Note: the PDK is modified. The flow below ran on IHP SG13G2 with a modified .lib file, in which the cells' delays, pin capacitances and power were randomly rescaled. The results are therefore not those of the original IHP SG13G2. The other PDK files (.lef, .gds, wire RC) are unchanged.

### src/rtl/prco_decode_stage_if.sv
// Fetch-side and downstream handshake bundle of the PRCO decode stage.
// The master modport is the environment (fetch + consumer); the slave modport is the stage itself.
interface prco_decode_stage_if #(
    parameter int INSTR_W = 16,
    parameter int DATA_W  = 16,
    parameter int CNT_W   = 2
);
    logic               i_valid;
    logic               q_ready;
    logic [INSTR_W-1:0] i_instr;
    logic               i_flush;
    logic               q_valid;
    logic               i_ready;
    logic [4:0]         q_op;
    logic [2:0]         q_seld;
    logic [2:0]         q_sela;
    logic [2:0]         q_selb;
    logic               q_third_sel;
    logic [DATA_W-1:0]  q_imm;
    logic [DATA_W-1:0]  q_simm;
    logic               q_reg_we;
    logic               q_req_alu;
    logic               q_req_ram;
    logic               q_req_ram_we;
    logic               q_new_uart1_data;
    logic               q_illegal;
    logic [CNT_W-1:0]   q_count;

    modport master (
        output i_valid, i_instr, i_flush, i_ready,
        input  q_ready, q_valid, q_op, q_seld, q_sela, q_selb, q_third_sel,
               q_imm, q_simm, q_reg_we, q_req_alu, q_req_ram, q_req_ram_we,
               q_new_uart1_data, q_illegal, q_count
    );

    modport slave (
        input  i_valid, i_instr, i_flush, i_ready,
        output q_ready, q_valid, q_op, q_seld, q_sela, q_selb, q_third_sel,
               q_imm, q_simm, q_reg_we, q_req_alu, q_req_ram, q_req_ram_we,
               q_new_uart1_data, q_illegal, q_count
    );
endinterface

### src/rtl/prco_decode_stage.sv
// PRCO instruction decoder: decodes accepted instructions into bundles held in a
// DEPTH-entry buffer, presented downstream through a valid/ready handshake.
module prco_decode_stage #(
    parameter int INSTR_W = 16,
    parameter int DATA_W  = 16,
    parameter int DEPTH   = 2,
    parameter int CNT_W   = $clog2(DEPTH + 1)
) (
    input  logic                 i_clk,
    input  logic                 i_reset_n,
    prco_decode_stage_if.slave   bus
);
    localparam int PTR_W = $clog2(DEPTH);

    localparam logic [4:0] OP_NOP   = 5'd0;
    localparam logic [4:0] OP_MOV   = 5'd1;
    localparam logic [4:0] OP_MOVI  = 5'd2;
    localparam logic [4:0] OP_ADD   = 5'd3;
    localparam logic [4:0] OP_ADDI  = 5'd4;
    localparam logic [4:0] OP_CMP   = 5'd5;
    localparam logic [4:0] OP_JMP   = 5'd6;
    localparam logic [4:0] OP_LW    = 5'd7;
    localparam logic [4:0] OP_SW    = 5'd8;
    localparam logic [4:0] OP_WRITE = 5'd9;

    typedef struct packed {
        logic [4:0]        op;
        logic [2:0]        seld;
        logic [2:0]        sela;
        logic [2:0]        selb;
        logic              third_sel;
        logic [DATA_W-1:0] imm;
        logic [DATA_W-1:0] simm;
        logic              reg_we;
        logic              req_alu;
        logic              req_ram;
        logic              req_ram_we;
        logic              uart;
        logic              illegal;
    } bundle_t;

    bundle_t          mem_reg [DEPTH];
    logic [PTR_W-1:0] wr_ptr_reg;
    logic [PTR_W-1:0] rd_ptr_reg;
    logic [CNT_W-1:0] count_reg;
    logic [CNT_W-1:0] count_next;
    bundle_t          dec;
    bundle_t          head;
    logic             full;
    logic             ready_int;
    logic             valid_int;
    logic             push;
    logic             pop;

    assign full      = (count_reg == CNT_W'(DEPTH));
    assign ready_int = !full && i_reset_n;
    assign valid_int = (count_reg != '0);
    // Flush wins over both sides of the handshake.
    assign push      = bus.i_valid && ready_int && !bus.i_flush;
    assign pop       = valid_int && bus.i_ready && !bus.i_flush;

    always_comb begin
        dec      = '0;
        dec.op   = bus.i_instr[INSTR_W-1 -: 5];
        dec.seld = bus.i_instr[10:8];
        dec.sela = bus.i_instr[7:5];
        dec.selb = bus.i_instr[4:2];
        dec.imm  = {{(DATA_W-8){1'b0}}, bus.i_instr[7:0]};
        dec.simm = {{(DATA_W-5){bus.i_instr[4]}}, bus.i_instr[4:0]};
        case (dec.op)
            OP_NOP: ;
            OP_MOV, OP_MOVI, OP_ADDI: begin
                dec.reg_we  = 1'b1;
                dec.req_alu = 1'b1;
            end
            OP_ADD: begin
                dec.reg_we    = 1'b1;
                dec.req_alu   = 1'b1;
                dec.third_sel = 1'b1;
            end
            OP_LW: begin
                dec.reg_we  = 1'b1;
                dec.req_ram = 1'b1;
                dec.req_alu = 1'b1;
            end
            OP_SW: begin
                dec.req_ram    = 1'b1;
                dec.req_ram_we = 1'b1;
                dec.req_alu    = 1'b1;
            end
            OP_CMP: begin
                dec.req_alu   = 1'b1;
                dec.third_sel = 1'b1;
            end
            OP_JMP:   dec.reg_we = 1'b1;
            OP_WRITE: dec.uart   = 1'b1;
            default:  dec.illegal = 1'b1;
        endcase
    end

    always_comb begin
        count_next = count_reg;
        case ({push, pop})
            2'b10:   count_next = count_reg + CNT_W'(1);
            2'b01:   count_next = count_reg - CNT_W'(1);
            default: count_next = count_reg;
        endcase
    end

    always_ff @(posedge i_clk) begin
        if (!i_reset_n || bus.i_flush) begin
            wr_ptr_reg <= '0;
            rd_ptr_reg <= '0;
            count_reg  <= '0;
        end else begin
            if (push) wr_ptr_reg <= wr_ptr_reg + PTR_W'(1);
            if (pop)  rd_ptr_reg <= rd_ptr_reg + PTR_W'(1);
            count_reg <= count_next;
        end
    end

    // Storage is cleared on reset so every bundle output reads zero afterwards.
    always_ff @(posedge i_clk) begin
        if (!i_reset_n) begin
            for (int i = 0; i < DEPTH; i++) mem_reg[i] <= '0;
        end else if (push) begin
            mem_reg[wr_ptr_reg] <= dec;
        end
    end

    assign head = mem_reg[rd_ptr_reg];

    assign bus.q_ready          = ready_int;
    assign bus.q_valid          = valid_int;
    assign bus.q_count          = count_reg;
    assign bus.q_op             = head.op;
    assign bus.q_seld           = head.seld;
    assign bus.q_sela           = head.sela;
    assign bus.q_selb           = head.selb;
    assign bus.q_third_sel      = head.third_sel;
    assign bus.q_imm            = head.imm;
    assign bus.q_simm           = head.simm;
    assign bus.q_reg_we         = head.reg_we;
    assign bus.q_req_alu        = head.req_alu;
    assign bus.q_req_ram        = head.req_ram;
    assign bus.q_req_ram_we     = head.req_ram_we;
    assign bus.q_new_uart1_data = head.uart;
    assign bus.q_illegal        = head.illegal;
endmodule

### src/flat_wrapper.sv
// flat-port wrapper written by rule: the top's interface ports become plain ports
module prco_decode_stage_flat 
#(
    parameter int INSTR_W = 16,
    parameter int DATA_W  = 16,
    parameter int DEPTH   = 2,
    parameter int CNT_W   = $clog2(DEPTH + 1)
)
  (i_clk, i_reset_n, bus_i_valid, bus_i_instr, bus_i_flush, bus_i_ready, bus_q_ready, bus_q_valid, bus_q_op, bus_q_seld, bus_q_sela, bus_q_selb, bus_q_third_sel, bus_q_imm, bus_q_simm, bus_q_reg_we, bus_q_req_alu, bus_q_req_ram, bus_q_req_ram_we, bus_q_new_uart1_data, bus_q_illegal, bus_q_count);
  prco_decode_stage_if #(.INSTR_W(INSTR_W), .DATA_W(DATA_W), .CNT_W(CNT_W)) bus_i ();
  input  logic i_clk;
  input  logic i_reset_n;
  input wire logic [$bits(bus_i.i_valid)-1:0] bus_i_valid;
  input wire logic [$bits(bus_i.i_instr)-1:0] bus_i_instr;
  input wire logic [$bits(bus_i.i_flush)-1:0] bus_i_flush;
  input wire logic [$bits(bus_i.i_ready)-1:0] bus_i_ready;
  output wire logic [$bits(bus_i.q_ready)-1:0] bus_q_ready;
  output wire logic [$bits(bus_i.q_valid)-1:0] bus_q_valid;
  output wire logic [$bits(bus_i.q_op)-1:0] bus_q_op;
  output wire logic [$bits(bus_i.q_seld)-1:0] bus_q_seld;
  output wire logic [$bits(bus_i.q_sela)-1:0] bus_q_sela;
  output wire logic [$bits(bus_i.q_selb)-1:0] bus_q_selb;
  output wire logic [$bits(bus_i.q_third_sel)-1:0] bus_q_third_sel;
  output wire logic [$bits(bus_i.q_imm)-1:0] bus_q_imm;
  output wire logic [$bits(bus_i.q_simm)-1:0] bus_q_simm;
  output wire logic [$bits(bus_i.q_reg_we)-1:0] bus_q_reg_we;
  output wire logic [$bits(bus_i.q_req_alu)-1:0] bus_q_req_alu;
  output wire logic [$bits(bus_i.q_req_ram)-1:0] bus_q_req_ram;
  output wire logic [$bits(bus_i.q_req_ram_we)-1:0] bus_q_req_ram_we;
  output wire logic [$bits(bus_i.q_new_uart1_data)-1:0] bus_q_new_uart1_data;
  output wire logic [$bits(bus_i.q_illegal)-1:0] bus_q_illegal;
  output wire logic [$bits(bus_i.q_count)-1:0] bus_q_count;
  assign bus_i.i_valid = bus_i_valid;
  assign bus_i.i_instr = bus_i_instr;
  assign bus_i.i_flush = bus_i_flush;
  assign bus_i.i_ready = bus_i_ready;
  assign bus_q_ready = bus_i.q_ready;
  assign bus_q_valid = bus_i.q_valid;
  assign bus_q_op = bus_i.q_op;
  assign bus_q_seld = bus_i.q_seld;
  assign bus_q_sela = bus_i.q_sela;
  assign bus_q_selb = bus_i.q_selb;
  assign bus_q_third_sel = bus_i.q_third_sel;
  assign bus_q_imm = bus_i.q_imm;
  assign bus_q_simm = bus_i.q_simm;
  assign bus_q_reg_we = bus_i.q_reg_we;
  assign bus_q_req_alu = bus_i.q_req_alu;
  assign bus_q_req_ram = bus_i.q_req_ram;
  assign bus_q_req_ram_we = bus_i.q_req_ram_we;
  assign bus_q_new_uart1_data = bus_i.q_new_uart1_data;
  assign bus_q_illegal = bus_i.q_illegal;
  assign bus_q_count = bus_i.q_count;
  prco_decode_stage #(.INSTR_W(INSTR_W), .DATA_W(DATA_W), .DEPTH(DEPTH), .CNT_W(CNT_W)) u_core (.i_clk(i_clk), .i_reset_n(i_reset_n), .bus(bus_i));
endmodule
### config.mk
export PLATFORM = ihp-sg13g2
export DESIGN_NAME = prco_decode_stage_flat
export DESIGN_NICKNAME = d
export VERILOG_FILES = /design/src/rtl/prco_decode_stage_if.sv /design/src/rtl/prco_decode_stage.sv /design/src/flat_wrapper.sv
export SDC_FILE = /design/constraint.sdc
export NUM_CORES = 1
export LEC_CHECK = 0
export ABC_AREA = 1
export BUFFER_PORTS_ARGS = -buffer_cell sg13g2_buf_4
export CAP_MARGIN = 25
export CORE_MARGIN = 20
export CORE_UTILIZATION = 40
export CTS_BUF_LIST = sg13g2_buf_8
export DETAILED_ROUTE_END_ITERATION = 10
export GPL_TIMING_DRIVEN = 1
export LIB_FILES = /design/modified/sg13g2_stdcell_typ_1p20V_25C.lib
export PLACE_DENSITY = 0.75
export SLEW_MARGIN = 30
export SYNTH_ARGS = -nofsm -noshare
export SYNTH_HDL_FRONTEND = slang
export SYNTH_SLANG_ARGS = --single-unit
### constraint.sdc
create_clock -name i_clk -period 2.8 [get_ports i_clk]
set_input_delay 0.14 -clock i_clk [delete_from_list [all_inputs] [get_ports i_clk]]
set_output_delay 0.14 -clock i_clk [all_outputs]
set_load 0.03 [all_outputs]
### ihp-sg13g2_excerpts/config.mk
# From ihp-sg13g2/config.mk (excerpt)
# A value set with ?= is a default, which the design's own settings replace.
export DONT_USE_CELLS += \
sg13g2_lgcp_1 \
sg13g2_sighold \
sg13g2_slgcp_1 \
sg13g2_dfrbp_2
export IO_PLACER_V ?= Metal2
export IO_PLACER_H ?= Metal3
export CORE_MARGIN ?= 17.5
export PLACE_DENSITY ?= 0.65
export MIN_ROUTING_LAYER    ?= Metal2
export MAX_ROUTING_LAYER    ?= Metal5
### ihp-sg13g2_excerpts/tech.lef
# From ihp-sg13g2/lef/sg13g2_tech.lef (excerpt)
LAYER Metal1
  TYPE ROUTING ;
  DIRECTION HORIZONTAL ;
  PITCH 0.42 ;
  WIDTH 0.16 ;
END Metal1
LAYER Metal2
  TYPE ROUTING ;
  DIRECTION VERTICAL ;
  PITCH 0.48 ;
  WIDTH 0.20 ;
END Metal2
LAYER Metal3
  TYPE ROUTING ;
  DIRECTION HORIZONTAL ;
  PITCH 0.42 ;
  WIDTH 0.20 ;
END Metal3
LAYER Metal4
  TYPE ROUTING ;
  DIRECTION VERTICAL ;
  PITCH 0.48 ;
  WIDTH 0.20 ;
END Metal4
LAYER Metal5
  TYPE ROUTING ;
  DIRECTION HORIZONTAL ;
  PITCH 0.42 ;
  WIDTH 0.20 ;
END Metal5
# From ihp-sg13g2/lef/sg13g2_stdcell.lef (excerpt)
SITE CoreSite
  CLASS CORE ;
  SIZE 0.48 BY 3.78 ;
END CoreSite
### ihp-sg13g2_excerpts/setRC.tcl
# From ihp-sg13g2/setRC.tcl (excerpt)
# Resistance in kohm and capacitance in pF, per um of wire. Final timing uses extracted values instead.
set_layer_rc -layer Metal2 -resistance 2.53519E-03 -capacitance 1.69121E-04
set_layer_rc -layer Metal3 -resistance 1.54329E-03 -capacitance 1.82832E-04
set_layer_rc -layer Metal4 -resistance 6.31424E-04 -capacitance 1.66454E-04
set_layer_rc -layer Metal5 -resistance 6.84051E-04 -capacitance 8.57431E-05
set_wire_rc -signal -resistance 2.07259E-03 -capacitance 1.73072E-04
set_wire_rc -clock -resistance 2.48603E-03 -capacitance 1.44812E-04
### ihp-sg13g2_excerpts/modified/cells.lib
/* modified .lib (not the original values) */
/* Excerpt of the modified library that the flow read. It holds, for a selection of cell families,
   the type with the most instances after synthesis (run 1). Some cells of the worst setup path
   after synthesis (run 1) are included. Delay tables are given for some arcs of that path, cut to
   the rows and columns near its slews and loads. Of an arc's conditions, only those that set its
   delay on the path are kept. Further tables are examples, with their first few index points only.
   Everything else is left out. */
/* /design/modified/sg13g2_stdcell_typ_1p20V_25C.lib (modified) */
library (sg13g2_stdcell_typ_1p20V_25C) {
  delay_model : table_lookup;
  capacitive_load_unit (1,pf);
  leakage_power_unit : "1pW";
  time_unit : "1ns";
  voltage_unit : "1V";
  nom_voltage : 1.2;
  power_lut_template (POWER_7x7ds1) {
    variable_1 : input_transition_time;
    variable_2 : total_output_net_capacitance;
  }
  lu_table_template (TIMING_DELAY_7x7ds1) {
    variable_1 : input_net_transition;
    variable_2 : total_output_net_capacitance;
  }
  power_lut_template (passive_POWER_7x1ds1) {
    variable_1 : input_transition_time;
  }
  cell (sg13g2_buf_1) {
    area : 7.2576;
    cell_leakage_power : 51.849;
    pin (X) {
      direction : "output";
      function : "A";
      timing () {
        related_pin : "A";
        timing_sense : positive_unate;
        timing_type : combinational;
        cell_rise (TIMING_DELAY_7x7ds1) {
          index_1 ("0.0186, 0.0966");
          index_2 ("0.039, 0.0648");
          values ( \
            "0.18908, 0.274675", \
            "0.229521, 0.314981" \
          );
        }
      }
    }
    pin (A) {
      direction : "input";
      capacitance : 0.00156174;
      rise_capacitance : 0.00158198;
      fall_capacitance : 0.00154149;
    }
  }
  cell (sg13g2_buf_2) {
    area : 9.072;
    pin (X) {
      direction : "output";
      function : "A";
      timing () {
        related_pin : "A";
        timing_sense : positive_unate;
        timing_type : combinational;
        cell_rise (TIMING_DELAY_7x7ds1) {
          index_1 ("0.0186, 0.0966, 0.174");
          index_2 ("0.001, 0.0468");
          values ( \
            "0.0667213, 0.15018", \
            "0.111275, 0.19602", \
            "0.140102, 0.226611" \
          );
        }
      }
    }
    pin (A) {
      direction : "input";
      capacitance : 0.00180729;
      rise_capacitance : 0.00183747;
      fall_capacitance : 0.00177711;
    }
  }
  cell (sg13g2_dfrbpq_1) {
    area : 48.9888;
    cell_leakage_power : 367.572;
    pin (Q) {
      direction : "output";
      function : "IQ";
      timing () {
        related_pin : "CLK";
        timing_sense : non_unate;
        timing_type : rising_edge;
        cell_rise (TIMING_DELAY_7x7ds1) {
          index_1 ("0.0186, 0.0966");
          index_2 ("0.001, 0.0234");
          values ( \
            "0.182885, 0.259221", \
            "0.226843, 0.303851" \
          );
        }
      }
    }
    pin (CLK) {
      direction : "input";
      capacitance : 0.00240962;
      rise_capacitance : 0.00258333;
      fall_capacitance : 0.00220696;
      internal_power () {
        rise_power (passive_POWER_7x1ds1) {
          index_1 ("0.0186, 0.0966");
          values ( \
            "0.0190005, 0.0183361" \
          );
        }
      }
    }
    pin (D) {
      direction : "input";
      capacitance : 0.00123507;
      rise_capacitance : 0.00122629;
      fall_capacitance : 0.00124386;
    }
    pin (RESET_B) {
      direction : "input";
      capacitance : 0.00442539;
      rise_capacitance : 0.00443403;
      fall_capacitance : 0.00441819;
    }
    ff (IQ,IQN) {
      clear : "RESET_B'";
      clocked_on : "CLK";
      next_state : "D";
    }
  }
  cell (sg13g2_inv_1) {
    area : 5.4432;
    cell_leakage_power : 23.9412;
    pin (Y) {
      direction : "output";
      function : "!(A)";
      timing () {
        related_pin : "A";
        timing_sense : negative_unate;
        timing_type : combinational;
        cell_rise (TIMING_DELAY_7x7ds1) {
          index_1 ("0.0186, 0.0966");
          index_2 ("0.001, 0.0234");
          values ( \
            "0.0289962, 0.119705", \
            "0.0561651, 0.179604" \
          );
        }
      }
    }
    pin (A) {
      direction : "input";
      capacitance : 0.00243733;
      rise_capacitance : 0.00248132;
      fall_capacitance : 0.00239335;
    }
  }
  cell (sg13g2_mux2_1) {
    area : 18.144;
    cell_leakage_power : 91.1454;
    pin (X) {
      direction : "output";
      function : "(!S*A0)+(S*A1)";
      timing () {
        related_pin : "S";
        timing_sense : negative_unate;
        timing_type : combinational;
        when : "(A0 * !A1)";
        cell_fall (TIMING_DELAY_7x7ds1) {
          index_1 ("0.0966, 0.174, 0.3294, 0.6408");
          index_2 ("0.0234, 0.039, 0.0648");
          values ( \
            "0.228477, 0.263276, 0.319192", \
            "0.248787, 0.283729, 0.339607", \
            "0.278172, 0.313019, 0.368996", \
            "0.321045, 0.355982, 0.411947" \
          );
        }
      }
      internal_power () {
        related_pin : "S";
        rise_power (POWER_7x7ds1) {
          index_1 ("0.0186, 0.0966, 0.174");
          index_2 ("0.001, 0.0234, 0.039");
          values ( \
            "0.0137059, 0.0142806, 0.0143222", \
            "0.013568, 0.0141136, 0.0142017", \
            "0.0135209, 0.0139595, 0.0140526" \
          );
        }
      }
    }
    pin (A0) {
      direction : "input";
      capacitance : 0.00272494;
      rise_capacitance : 0.00276655;
      fall_capacitance : 0.00268332;
    }
    pin (A1) {
      direction : "input";
      capacitance : 0.00282692;
      rise_capacitance : 0.00286836;
      fall_capacitance : 0.00278547;
    }
    pin (S) {
      direction : "input";
      capacitance : 0.0049493;
      rise_capacitance : 0.00499466;
      fall_capacitance : 0.00490395;
    }
  }
  cell (sg13g2_nand2_1) {
    area : 7.2576;
    cell_leakage_power : 49.5598;
    pin (Y) {
      direction : "output";
      function : "!(A*B)";
      timing () {
        related_pin : "A";
        timing_sense : negative_unate;
        timing_type : combinational;
        cell_rise (TIMING_DELAY_7x7ds1) {
          index_1 ("0.0186, 0.0966");
          index_2 ("0.001, 0.0234, 0.039");
          values ( \
            "0.0199918, 0.0764371, 0.114484", \
            "0.0384609, 0.113971, 0.153376" \
          );
        }
      }
      internal_power () {
        related_pin : "B";
        rise_power (POWER_7x7ds1) {
          index_1 ("0.0186, 0.0966, 0.174");
          index_2 ("0.001, 0.0234, 0.039");
          values ( \
            "0.00329922, 0.00354876, 0.00350701", \
            "0.0030412, 0.00331852, 0.00332731", \
            "0.00323797, 0.00321422, 0.00327698" \
          );
        }
      }
    }
    pin (A) {
      direction : "input";
      capacitance : 0.0023376;
      rise_capacitance : 0.00237139;
      fall_capacitance : 0.00230382;
    }
    pin (B) {
      direction : "input";
      capacitance : 0.00241228;
      rise_capacitance : 0.00250778;
      fall_capacitance : 0.00231676;
    }
  }
  cell (sg13g2_nor2_1) {
    area : 7.2576;
    cell_leakage_power : 44.7787;
    pin (Y) {
      direction : "output";
      function : "!(A+B)";
      timing () {
        related_pin : "A";
        timing_sense : negative_unate;
        timing_type : combinational;
        cell_rise (TIMING_DELAY_7x7ds1) {
          index_1 ("0.0186, 0.0966, 0.174");
          index_2 ("0.001, 0.0234");
          values ( \
            "0.0364947, 0.150438", \
            "0.0570812, 0.177515", \
            "0.0682672, 0.201141" \
          );
        }
      }
    }
    pin (A) {
      direction : "input";
      capacitance : 0.00316231;
      rise_capacitance : 0.00313267;
      fall_capacitance : 0.00319195;
    }
    pin (B) {
      direction : "input";
      capacitance : 0.00303582;
      rise_capacitance : 0.00311248;
      fall_capacitance : 0.00295915;
    }
  }
  cell (sg13g2_o21ai_1) {
    area : 9.072;
    cell_leakage_power : 45.5904;
    pin (Y) {
      direction : "output";
      function : "!((A1+A2)*B1)";
      timing () {
        related_pin : "A1";
        timing_sense : negative_unate;
        timing_type : combinational;
        cell_rise (TIMING_DELAY_7x7ds1) {
          index_1 ("0.0186, 0.0966, 0.174");
          index_2 ("0.001, 0.0234, 0.039");
          values ( \
            "0.0795414, 0.266116, 0.393871", \
            "0.113464, 0.304678, 0.43277", \
            "0.135522, 0.33768, 0.466241" \
          );
        }
      }
    }
    pin (A1) {
      direction : "input";
      capacitance : 0.00242752;
      rise_capacitance : 0.00249421;
      fall_capacitance : 0.00236082;
    }
    pin (A2) {
      direction : "input";
      capacitance : 0.00240523;
      rise_capacitance : 0.00253983;
      fall_capacitance : 0.00227064;
    }
    pin (B1) {
      direction : "input";
      capacitance : 0.00231093;
      rise_capacitance : 0.00237573;
      fall_capacitance : 0.00224614;
    }
  }
  cell (sg13g2_tiehi) {
    area : 7.2576;
    cell_leakage_power : 23.8071;
    pin (L_HI) {
      direction : "output";
      function : "1";
    }
  }
  cell (sg13g2_xor2_1) {
    area : 14.5152;
    cell_leakage_power : 86.864;
    pin (X) {
      direction : "output";
      function : "(A^B)";
      timing () {
        related_pin : "A";
        timing_sense : non_unate;
        timing_type : combinational;
        cell_rise (TIMING_DELAY_7x7ds1) {
          index_1 ("0.0186, 0.0966, 0.174");
          index_2 ("0.001, 0.0234");
          values ( \
            "0.060488, 0.196387", \
            "0.0899598, 0.23048", \
            "0.107996, 0.259179" \
          );
        }
      }
    }
    pin (A) {
      direction : "input";
      capacitance : 0.00488348;
      rise_capacitance : 0.0049416;
      fall_capacitance : 0.00482535;
    }
    pin (B) {
      direction : "input";
      capacitance : 0.00436527;
      rise_capacitance : 0.00443425;
      fall_capacitance : 0.00429628;
    }
  }
}
# results with the modified .lib
Cells and area after synthesis (run 1), for the excerpt's cell types

Cells by type:

| cell type                     | count | area of all instances (sq um) |
|---|---|---|
| nand2_1                       | 78    | 566.1 |
| dfrbpq_1                      | 51    | 2498.4 |
| o21ai_1                       | 41    | 372.0 |
| buf_1                         | 31    | 225.0 |
| inv_1                         | 26    | 141.5 |
| mux2_1                        | 21    | 381.0 |
| nor2_1                        | 14    | 101.6 |
| buf_2                         | 2     | 18.1 |
| xor2_1                        | 1     | 14.5 |
| tiehi                         | 1     | 7.3 |
| types not in the excerpt (12) | 36    | 393.7 |
| total                         | 302   | 4719.3 |

Cell delays on the worst setup path before layout (run 1)

Ideal clock, no wire load.

Path type: register -> output
Clock arrival at the launching flip-flop: 0.0000 ns

Arc by arc:

| cell type | timing arc | transitions  | input slew (ns) | load capacitance (pF) | cell delay (ns) |
|---|---|---|---|---|---|
| dfrbpq_1  | CLK -> Q   | rise -> rise | 0.0000          | 0.0018                | 0.1752 |
| buf_2     | A -> X     | rise -> rise | 0.0238          | 0.0284                | 0.1197 |
| buf_1     | A -> X     | rise -> rise | 0.0814          | 0.0397                | 0.2239 |
| mux2_1    | S -> X     | rise -> fall | 0.2018          | 0.0315                | 0.2723 |
| buf_1     | A -> X     | fall -> fall | 0.1108          | 0.0300                | 0.1914 |

Arrival: 0.9826 ns
Required time: 2.6600 ns
Setup slack: 1.6774 ns

# results with the modified .lib
==> flow_metrics.tcl, run 1 <==
set metrics [dict create \
    cts_setup_buffers 0 \
    critPathKind "reg -> out" \
    drt_iter0_drc 125 \
    rr_worst_depth 10 \
    synth.ff_latch_count 51 \
    final_core_util_pct 53.7 \
    hp-class "in -> reg" \
    synth_top_area_cell "dfrbpq_1" \
    drv_fanout 0 \
    seq_area_frac_synth_pct 52.9 \
    dp_hpwl_mm 7.25 \
    row_count 28 \
    vias 2042 \
    grt_max_degree 9 \
    netlist_top_cells_area "dfrbpq_1 53%, nand2_1 12%, mux2_1 8.1%, o21ai_1 7.9%, buf_1 4.8%" \
    multi_input_area_um2 1670 \
    die_h_um 149 \
    grt_pass1_wl_mm 14.0 \
    yosys.area_share.simple_pct 19.2 \
    nNetsFinal 436 \
    cp.required_ns 2.66 \
    cts-htree-levels 3 \
    finalHoldViolations 0 \
    status "completed" \
    synth_comb_area_leader "simple AND/OR/NAND/NOR gates" \
    synth_top_area_share_pct 52.9 \
    cp-start-kind "flop" \
    synth_cell_types 22 \
    hold_buffers 0 \
    cts_inserted_buffers 9 \
    dpl_cell_area_um2 5890 \
    largest_reg_flops 46 \
    first_pass_iters 4 \
    fin_hold_ws_ns 0.160 \
    synth_common_cells "78 x nand2_1, 51 x dfrbpq_1, 41 x o21ai_1" \
    grt_pass1_vias 2208 \
    finalSetupViolations 0 \
    drv_slew 0 \
    powerDensity_nw_per_um2 374 \
    path_max_fanout 6 \
    ys_warn_count 1 \
    drive_above_1_share_pct 21.1 \
    synth_compound_area_share_pct 7.88 \
    muxShareOfSynthArea_pct 8.07 \
    clock_skew_ns 0.00205 \
    routedWlPerCell_um 21.1 \
    maxSlewHeadroom_pct 89.2 \
    whs_path_depth 3 \
    clk_pin_slew_ns 0.04 \
    avgViaCountPerCell 4.89 \
    rsz0062_at_grt "false" \
    arrival_ns 1.44 \
    min_period_ns 1.58 \
    track_usage_pct 5.73 \
    cts_tree "done" \
    fin_tns_setup_ns 0 \
    synth_ff_type "dfrbpq_1" \
    cts_buffer_depth 2 \
    cts-root-buf "buf_8" \
    wirelength_mm 8.81 \
    num_tap_cells 0 \
    drv_cap 0 \
    post_synth_inst_count 302 \
    die-area_um2 22100 \
    clk_latency_ns 0.19 \
    core_um2 11400 \
    yosysMostFrequentCell "nand2_1" \
    initial_utilization_pct 41.3 \
    avgSynthCellArea_um2 15.6 \
    io_buffers 69 \
    synth_xor_area_share_pct 0.308 \
    die_width_um 149 \
    antenna_cells 0 \
    grt.overflow.total 0 \
    p_total_mw 2.29 \
    worstMarginPinSlew_ns 0.272 \
    fmax_mhz 632 \
    post_cts_resize_count 0 \
    gp_congestion 0.506 \
    area_growth_pct 30.0 \
    crit_path_end_kind "output port" \
    drc_errors 0 \
    area.sequential_um2 2500 \
    final_area_um2 6130 \
    netlist_area_um2 4720 \
    ant_nets 0 \
    peakVddDrop_uv 4170 \
    antenna_found_initial 0 \
    num_io_pins 78 \
    clock-sinks 51 \
    min_period_over_period_pct 56.5 \
    fillCellCount 666 \
    p_leak_nw 160 \
]
## routing by layer
| layer | GRT usage [%] | wire [um] | up-vias |
|---|---|---|---|
| Metal1 | - | - | 1144 |
| Metal3 | 8.54 | 3610 | 22 |
| Metal2 | 15.2 | 5110 | 876 |
| Metal4 | 0 | 95 | 0 |
| Metal5 | 0 | 0 | - |
## report_power, final
group / switching (mW) / internal (mW) / total, mW
clock: 0.155 / 0.247 / 0.402
sequential: 0.00512 / 1.73 / 1.74
combinational: 0.0858 / 0.0691 / 0.155
total: 0.246 / 2.05 / 2.29
## cells by family (layout without fill, tap and decap cells)
family	after synthesis	in the layout
compound gates	41	41
buf+inv	70	129
other cells	2	59
simple gates	116	116
xor+xnor	1	1
flops	51	51
mux	21	21
## worst paths after layout
check	endpoint	slack [ns]	startpoint
max reg2reg	u_core.mem_reg[0][40]$_SDFFCE_PN0P_	1.49	u_core.bus.q_count[0]$_SDFFE_PP0P_
min reg2reg	u_core.mem_reg[0][30]$_SDFFCE_PN0P_	0.31	u_core.mem_reg[0][30]$_SDFFCE_PN0P_
min	u_core.mem_reg[0][1]$_SDFFCE_PN0P_	0.16	i_reset_n
max	bus_q_req_alu	1.22	flop
## worst max-delay path, stage by stage (launching register included)
cell and delay [ns]:
dfrbpq_1 0.28, buf_1 0.19, buf_1 0.22, buf_1 0.24, mux2_1 0.20, buf_4 0.11
## layout make-up
type	instances	share of cell area, %
clock buffer	9	3.46
sequential	51	40.7
inverter	31	3.02
multi-input combinational	179	27.3
clock inverter	5	0.444
timing repair buffer	84	18.1
tie	59	6.98
## stage by stage
step,worst slack [ns],instances
2_1_floorplan,1.68,359
3_3_place_gp,1.48,404
6_report,1.22,418
3_5_place_dp,1.41,404
5_1_grt,1.11,418
4_1_cts,1.18,418
## cell usage in the layout (no fill, tap or decap), drive strengths merged
cell / synthesis / routed
tiehi: 1 / 51
xor2: 1 / 1
nand3: 9 / 9
nand4: 5 / 5
nor2b: 4 / 4
buf: 39 / 93
nor3: 1 / 1
nor2: 14 / 14
tielo: 1 / 8
nand2: 82 / 82
nand2b: 1 / 1
dfrbpq: 51 / 51
mux2: 21 / 21
inv: 31 / 36
o21ai: 41 / 41
Power figures use the tool's default switching activity.
==> inputs of run 2 (changes only) <==
clock period = 1.6 ns   (was 2.8 ns; I/O delays follow)
# results with the modified .lib
==> run 2 against run 1 <==
  * Routed wire length up 3.6%
  * Clock skew hardly changed
  * Largest cell class unchanged
  * Critical path depth up 3
  * Power rose by 75%
  * Critical path type is now reg -> reg
  * Worst hold slack worse by 0.052 ns
  * Cell count is 0.24% lower
==> flow_metrics.tcl, run 2 (synthesis gave the netlist of run 1 again) <==
set metrics [dict create \
    status "completed" \
    initial_utilization_pct 41.3 \
    crit_path_frequent_cell "nand2_1" \
    drt_iter0_drc 111 \
    clock-sinks 51 \
    cts_tree "done" \
    cp.required_ns 1.65 \
    finalHoldViolations 0 \
    layout_setup_ws_ns 0.319 \
    gp_congestion 0.510 \
    wirelength_mm 9.13 \
    nNetsFinal 435 \
    internal-power_mw 3.58 \
    drv_cap 0 \
    drc_errors 0 \
    worstMarginPinSlew_ns 0.249 \
    maxSlewHeadroom_pct 90.1 \
    finalSetupViolations 0 \
    hold_start "i_reset_n" \
    cp-start-kind "flop" \
    post_cts_resize_count 0 \
    r2r-start "u_core.bus.q_count[0]$_SDFFE_PP0P_" \
    slowest_delay_ns 0.27 \
    clk_pin_slew_ns 0.03 \
    num_tap_cells 0 \
    grt_max_degree 9 \
    worstPathCellList "inv_4, nand2_1, nor2b_2, nand2_2, buf_1, inv_1, nand2_1, o21ai_1" \
    first_pass_iters 4 \
    routedWlPerCell_um 21.9 \
    critPathKind "reg -> reg" \
    grt.overflow.total 0 \
    die_width_um 149 \
    min_period_over_period_pct 80.1 \
    hold_buffers 0 \
    num_io_pins 78 \
    seqPwrFrac_pct 75.6 \
    layout_commonest_cell "nand2_1" \
    fillCellCount 669 \
    hp-class "in -> reg" \
    io_buffers 69 \
    place_ws_ns 0.306 \
    core_um2 11400 \
    antenna_found_initial 0 \
    clock_skew_ns 0.00197 \
    pwr-share-comb_pct 6.8 \
    clk_latency_ns 0.20 \
    largest_reg_flops 46 \
    grt_pass1_wl_mm 14.0 \
    p_total_mw 4.02 \
    fin_tns_setup_ns 0 \
    drv_fanout 0 \
    cts-htree-levels 3 \
    dp_hpwl_mm 7.52 \
    powerDensity_nw_per_um2 655 \
    ant_nets 0 \
    avgViaCountPerCell 4.92 \
    path_max_fanout 8 \
    hold_end "u_core.mem_reg[0][2]$_SDFFCE_PN0P_" \
    worst_path_max_delay_cell "dfrbpq_1" \
    row_count 28 \
    rr_endpoint "u_core.mem_reg[0][1]$_SDFFCE_PN0P_" \
    die-area_um2 22100 \
    rsz0062_at_grt "false" \
    peakVddDrop_uv 6660 \
    cts_inserted_buffers 9 \
    cts_buffer_depth 2 \
    fmax_mhz 780 \
    rr_worst_depth 8 \
    drive_above_1_share_pct 21.1 \
    mostFrequentLayoutCells "78 x nand2_1, 69 x buf_4, 51 x dfrbpq_1, 51 x tiehi, 41 x o21ai_1" \
    cts_setup_buffers 0 \
    arrival_ns 1.33 \
    grt_pass1_vias 2165 \
    switching_share_pct 10.8 \
    area_growth_pct 29.8 \
    crit_path_end_kind "flop" \
    min_period_ns 1.28 \
    ff2ff_setup_slack_ns 0.32 \
    antenna_cells 0 \
    vias 2051 \
    die_h_um 149 \
    whs_path_depth 3 \
    drv_slew 0 \
    power_frac_clock_pct 17.6 \
    cts-root-buf "buf_8" \
    power_switching_mw 0.435 \
    track_usage_pct 5.77 \
    p_leak_nw 160 \
]
run 2: worst max path at each step:
stage / start / to / slack, ns / cells after the start
2_1_floorplan: u_core.bus.q_count[0]$_SDFFE_PP0P_ / u_core.mem_reg[1][40]$_SDFFCE_PN0P_ / 0.53 / 9
3_3_place_gp: u_core.bus.q_count[0]$_SDFFE_PP0P_ / u_core.mem_reg[0][2]$_SDFFCE_PN0P_ / 0.38 / 8
3_5_place_dp: u_core.bus.q_count[0]$_SDFFE_PP0P_ / u_core.mem_reg[0][1]$_SDFFCE_PN0P_ / 0.31 / 8
4_1_cts: u_core.bus.q_count[0]$_SDFFE_PP0P_ / u_core.mem_reg[0][1]$_SDFFCE_PN0P_ / 0.29 / 8
5_1_grt: u_core.bus.q_count[0]$_SDFFE_PP0P_ / u_core.mem_reg[0][1]$_SDFFCE_PN0P_ / 0.16 / 8
6_report: u_core.bus.q_count[0]$_SDFFE_PP0P_ / u_core.mem_reg[0][1]$_SDFFCE_PN0P_ / 0.32 / 8
run 2: power groups by stage:
| stage | registers, mW | clock network, mW | logic, mW |
|---|---|---|---|
| after floorplan | 3.07 | 0 | 0.173 |
| after global placement | 3.07 | 0 | 0.270 |
| after detailed placement | 3.07 | 0 | 0.273 |
| after CTS | 3.04 | 0.721 | 0.274 |
| after global routing | 3.04 | 0.767 | 0.294 |
| final | 3.04 | 0.706 | 0.272 |
run 2: metrics by stage:
step / cell area, um2 / utilization, % / hold slack, ns / cells
floorplan: 5130 / - / 0.200 / 359
global placement: 5890 / 51.5 / 0.300 / 403
detailed placement: 5890 / 51.5 / 0.305 / 403
CTS: 6130 / 53.6 / 0.104 / 417
global route: 6130 / 53.6 / 0.111 / 417
finish: 6130 / 53.6 / 0.108 / 417
run 2: final cells by class:
type,count,area [um2],area share [%]
flip-flops and latches,51,2500,40.8
multi-input cells,179,1670,27.3
repair buffers,83,1100,18.0
tie cells,59,428,6.99
clock buffers,9,212,3.46
inverters,31,185,3.02
clock inverters,5,27.2,0.444
run 2: per-layer routing:
metal	part of all wire (%)	GRT usage (%)	wire length, um
Metal4	1.5	0	138
Metal5	0	0	0
Metal3	40	8.22	3670
Metal2	58	15.8	5330
run 2: worst max-delay path: cells and delay by family, from the launching register on:
| family | cells | cell delay, ns |
|---|---|---|
| AOI/OAI and AO/OA | 1 | 0.05 |
| buffers and inverters | 3 | 0.45 |
| DFF | 1 | 0.27 |
| and+or+nand+nor | 4 | 0.37 |
==> inputs of run 3 (changes only) <==
clock period = 1.3 ns   (was 1.6 ns; I/O delays follow)
# results with the modified .lib
==> run 3 against run 2 <==
  * Largest power group unchanged
  * Utilization grew 0.16 points
  * Critical path type unchanged
  * Clock skew up 0.0022 ns
  * Worst hold slack lost 0.0062 ns
  * Clock-buffer cell count did not move
==> flow_metrics.tcl, run 3 (synthesis gave the netlist of run 1 again) <==
set metrics [dict create \
    io_buffers 69 \
    drv_slew 0 \
    dpl_cell_area_um2 5900 \
    die_h_um 149 \
    grt_pass1_vias 2153 \
    worstPathCellList "inv_4, nand2_1, nor2b_2, nand2_2, nand2_2, inv_2, buf_1, nand2_1, o21ai_1" \
    cts_inserted_buffers 9 \
    wirelength_mm 9.42 \
    final_area_um2 6150 \
    clk_pin_slew_ns 0.04 \
    row_count 28 \
    avgViaCountPerCell 4.94 \
    worstMarginPinSlew_ns 0.163 \
    initial_utilization_pct 41.3 \
    finalHoldViolations 0 \
    vias 2067 \
    drive_above_1_share_pct 22.5 \
    fmax_mhz 860 \
    slowest_delay_ns 0.26 \
    maxSlewHeadroom_pct 93.5 \
    min_period_over_period_pct 89.4 \
    cp-start-kind "flop" \
    critPathKind "reg -> reg" \
    mostFrequentLayoutCells "78 x nand2_1, 69 x buf_4, 51 x tiehi" \
    layout_commonest_cell "nand2_1" \
    die-area_um2 22100 \
    dp_hpwl_mm 7.67 \
    gp_congestion 0.510 \
    cp.required_ns 1.35 \
    clk_latency_ns 0.19 \
    p_total_mw 4.95 \
    num_tap_cells 0 \
    cts-root-buf "buf_8" \
    place_ws_ns 0.113 \
    first_pass_iters 4 \
    finalSetupViolations 0 \
    ant_nets 0 \
    worst_path_max_delay_cell "dfrbpq_1" \
    area_growth_pct 30.2 \
    grt_pass1_wl_mm 14.2 \
    antenna_found_initial 0 \
    fin_tns_setup_ns 0 \
    drt_iter0_drc 108 \
    crit_path_end_kind "flop" \
    path_max_fanout 7 \
    layout_setup_ws_ns 0.137 \
    cts_tree "done" \
    clock-sinks 51 \
    cts_buffer_depth 2 \
    largest_reg_flops 46 \
    core_um2 11400 \
    track_usage_pct 5.87 \
    nNetsFinal 436 \
    clock_skew_ns 0.00422 \
    drc_errors 0 \
    cts-htree-levels 3 \
    status "completed" \
    peakVddDrop_uv 8790 \
    worst-path-buf-inv 3 \
    min_period_ns 1.16 \
    hp-class "in -> reg" \
    routedWlPerCell_um 22.5 \
    drv_cap 0 \
    arrival_ns 1.21 \
    rsz0062_at_grt "false" \
    num_io_pins 78 \
    powerDensity_nw_per_um2 805 \
    grt.overflow.total 0 \
    antenna_cells 0 \
    cts_setup_buffers 0 \
    die_width_um 149 \
    critical-path-top-delay-family "simple AND/OR/NAND/NOR gates" \
    grt_max_degree 9 \
    p_leak_nw 161 \
    drv_fanout 0 \
]
## run 3: cell types whose count changed in the layout (fill, tap and decap cells not counted)
cell	previous run	this run
dfrbpq_1	51	50
buf_2	0	5
buf_1	14	10
dfrbpq_2	0	1
## run 3: layout make-up
cell class,instances,area [um2]
tie,59,428
multi-input combinational,179,1670
timing repair buffer,84,1120
inverter,31,185
fill,667,5290
clock inverter,5,27.2
sequential,51,2500
clock buffer,9,212
## run 3: worst paths after layout
kind                                 startpoint                                  end  slack [ns]  cells past startpoint
max reg2reg  u_core.bus.q_count[0]$_SDFFE_PP0P_  u_core.mem_reg[0][31]$_SDFFCE_PN0P_        0.14                      9
max          u_core.bus.q_count[0]$_SDFFE_PP0P_  u_core.mem_reg[0][31]$_SDFFCE_PN0P_        0.14                      9
min                                 bus_i_flush   u_core.bus.q_count[1]$_SDFFE_PP0P_        0.10                      4
min reg2reg  u_core.mem_reg[1][4]$_SDFFCE_PN0P_   u_core.mem_reg[1][4]$_SDFFCE_PN0P_        0.32                      2
## run 3: layer usage
layer / track usage (%) / wire length [um]
Metal2: 15.6 / 5310
Metal3: 8.71 / 3840
Metal4: 0 / 269
Metal5: 0 / 0
## run 3: power breakdown
| part | switching (mW) | internal (mW) | total [mW] |
|---|---|---|---|
| clock | 0.338 | 0.531 | 0.870 |
| sequential | 0.0118 | 3.73 | 3.74 |
| combinational | 0.187 | 0.150 | 0.337 |
| total | 0.538 | 4.41 | 4.95 |
## run 3: repair_timing
action	in CTS	in global routing
hold buffers	0	0
resized for setup	0	2
setup endpoints to repair	0	18
## run 3: worst register-to-register path, stage by stage (launching register included)
cell and delay, ns:
dfrbpq_1 0.26, inv_4 0.06, nand2_1 0.05, nor2b_2 0.14
nand2_2 0.10, nand2_2 0.05, inv_2 0.09, buf_1 0.16
nand2_1 0.05, o21ai_1 0.06
## run 3: stage by stage
| step | cells | utilization [%] | hold WS (ns) |
|---|---|---|---|
| global route | 418 | 53.8 | 0.0949 |
| CTS | 418 | 53.7 | 0.0948 |
| detailed placement | 404 | 51.6 | 0.304 |
| global placement | 404 | 51.6 | 0.298 |
| floorplan | 359 | - | 0.185 |
| finish | 418 | 53.8 | 0.102 |
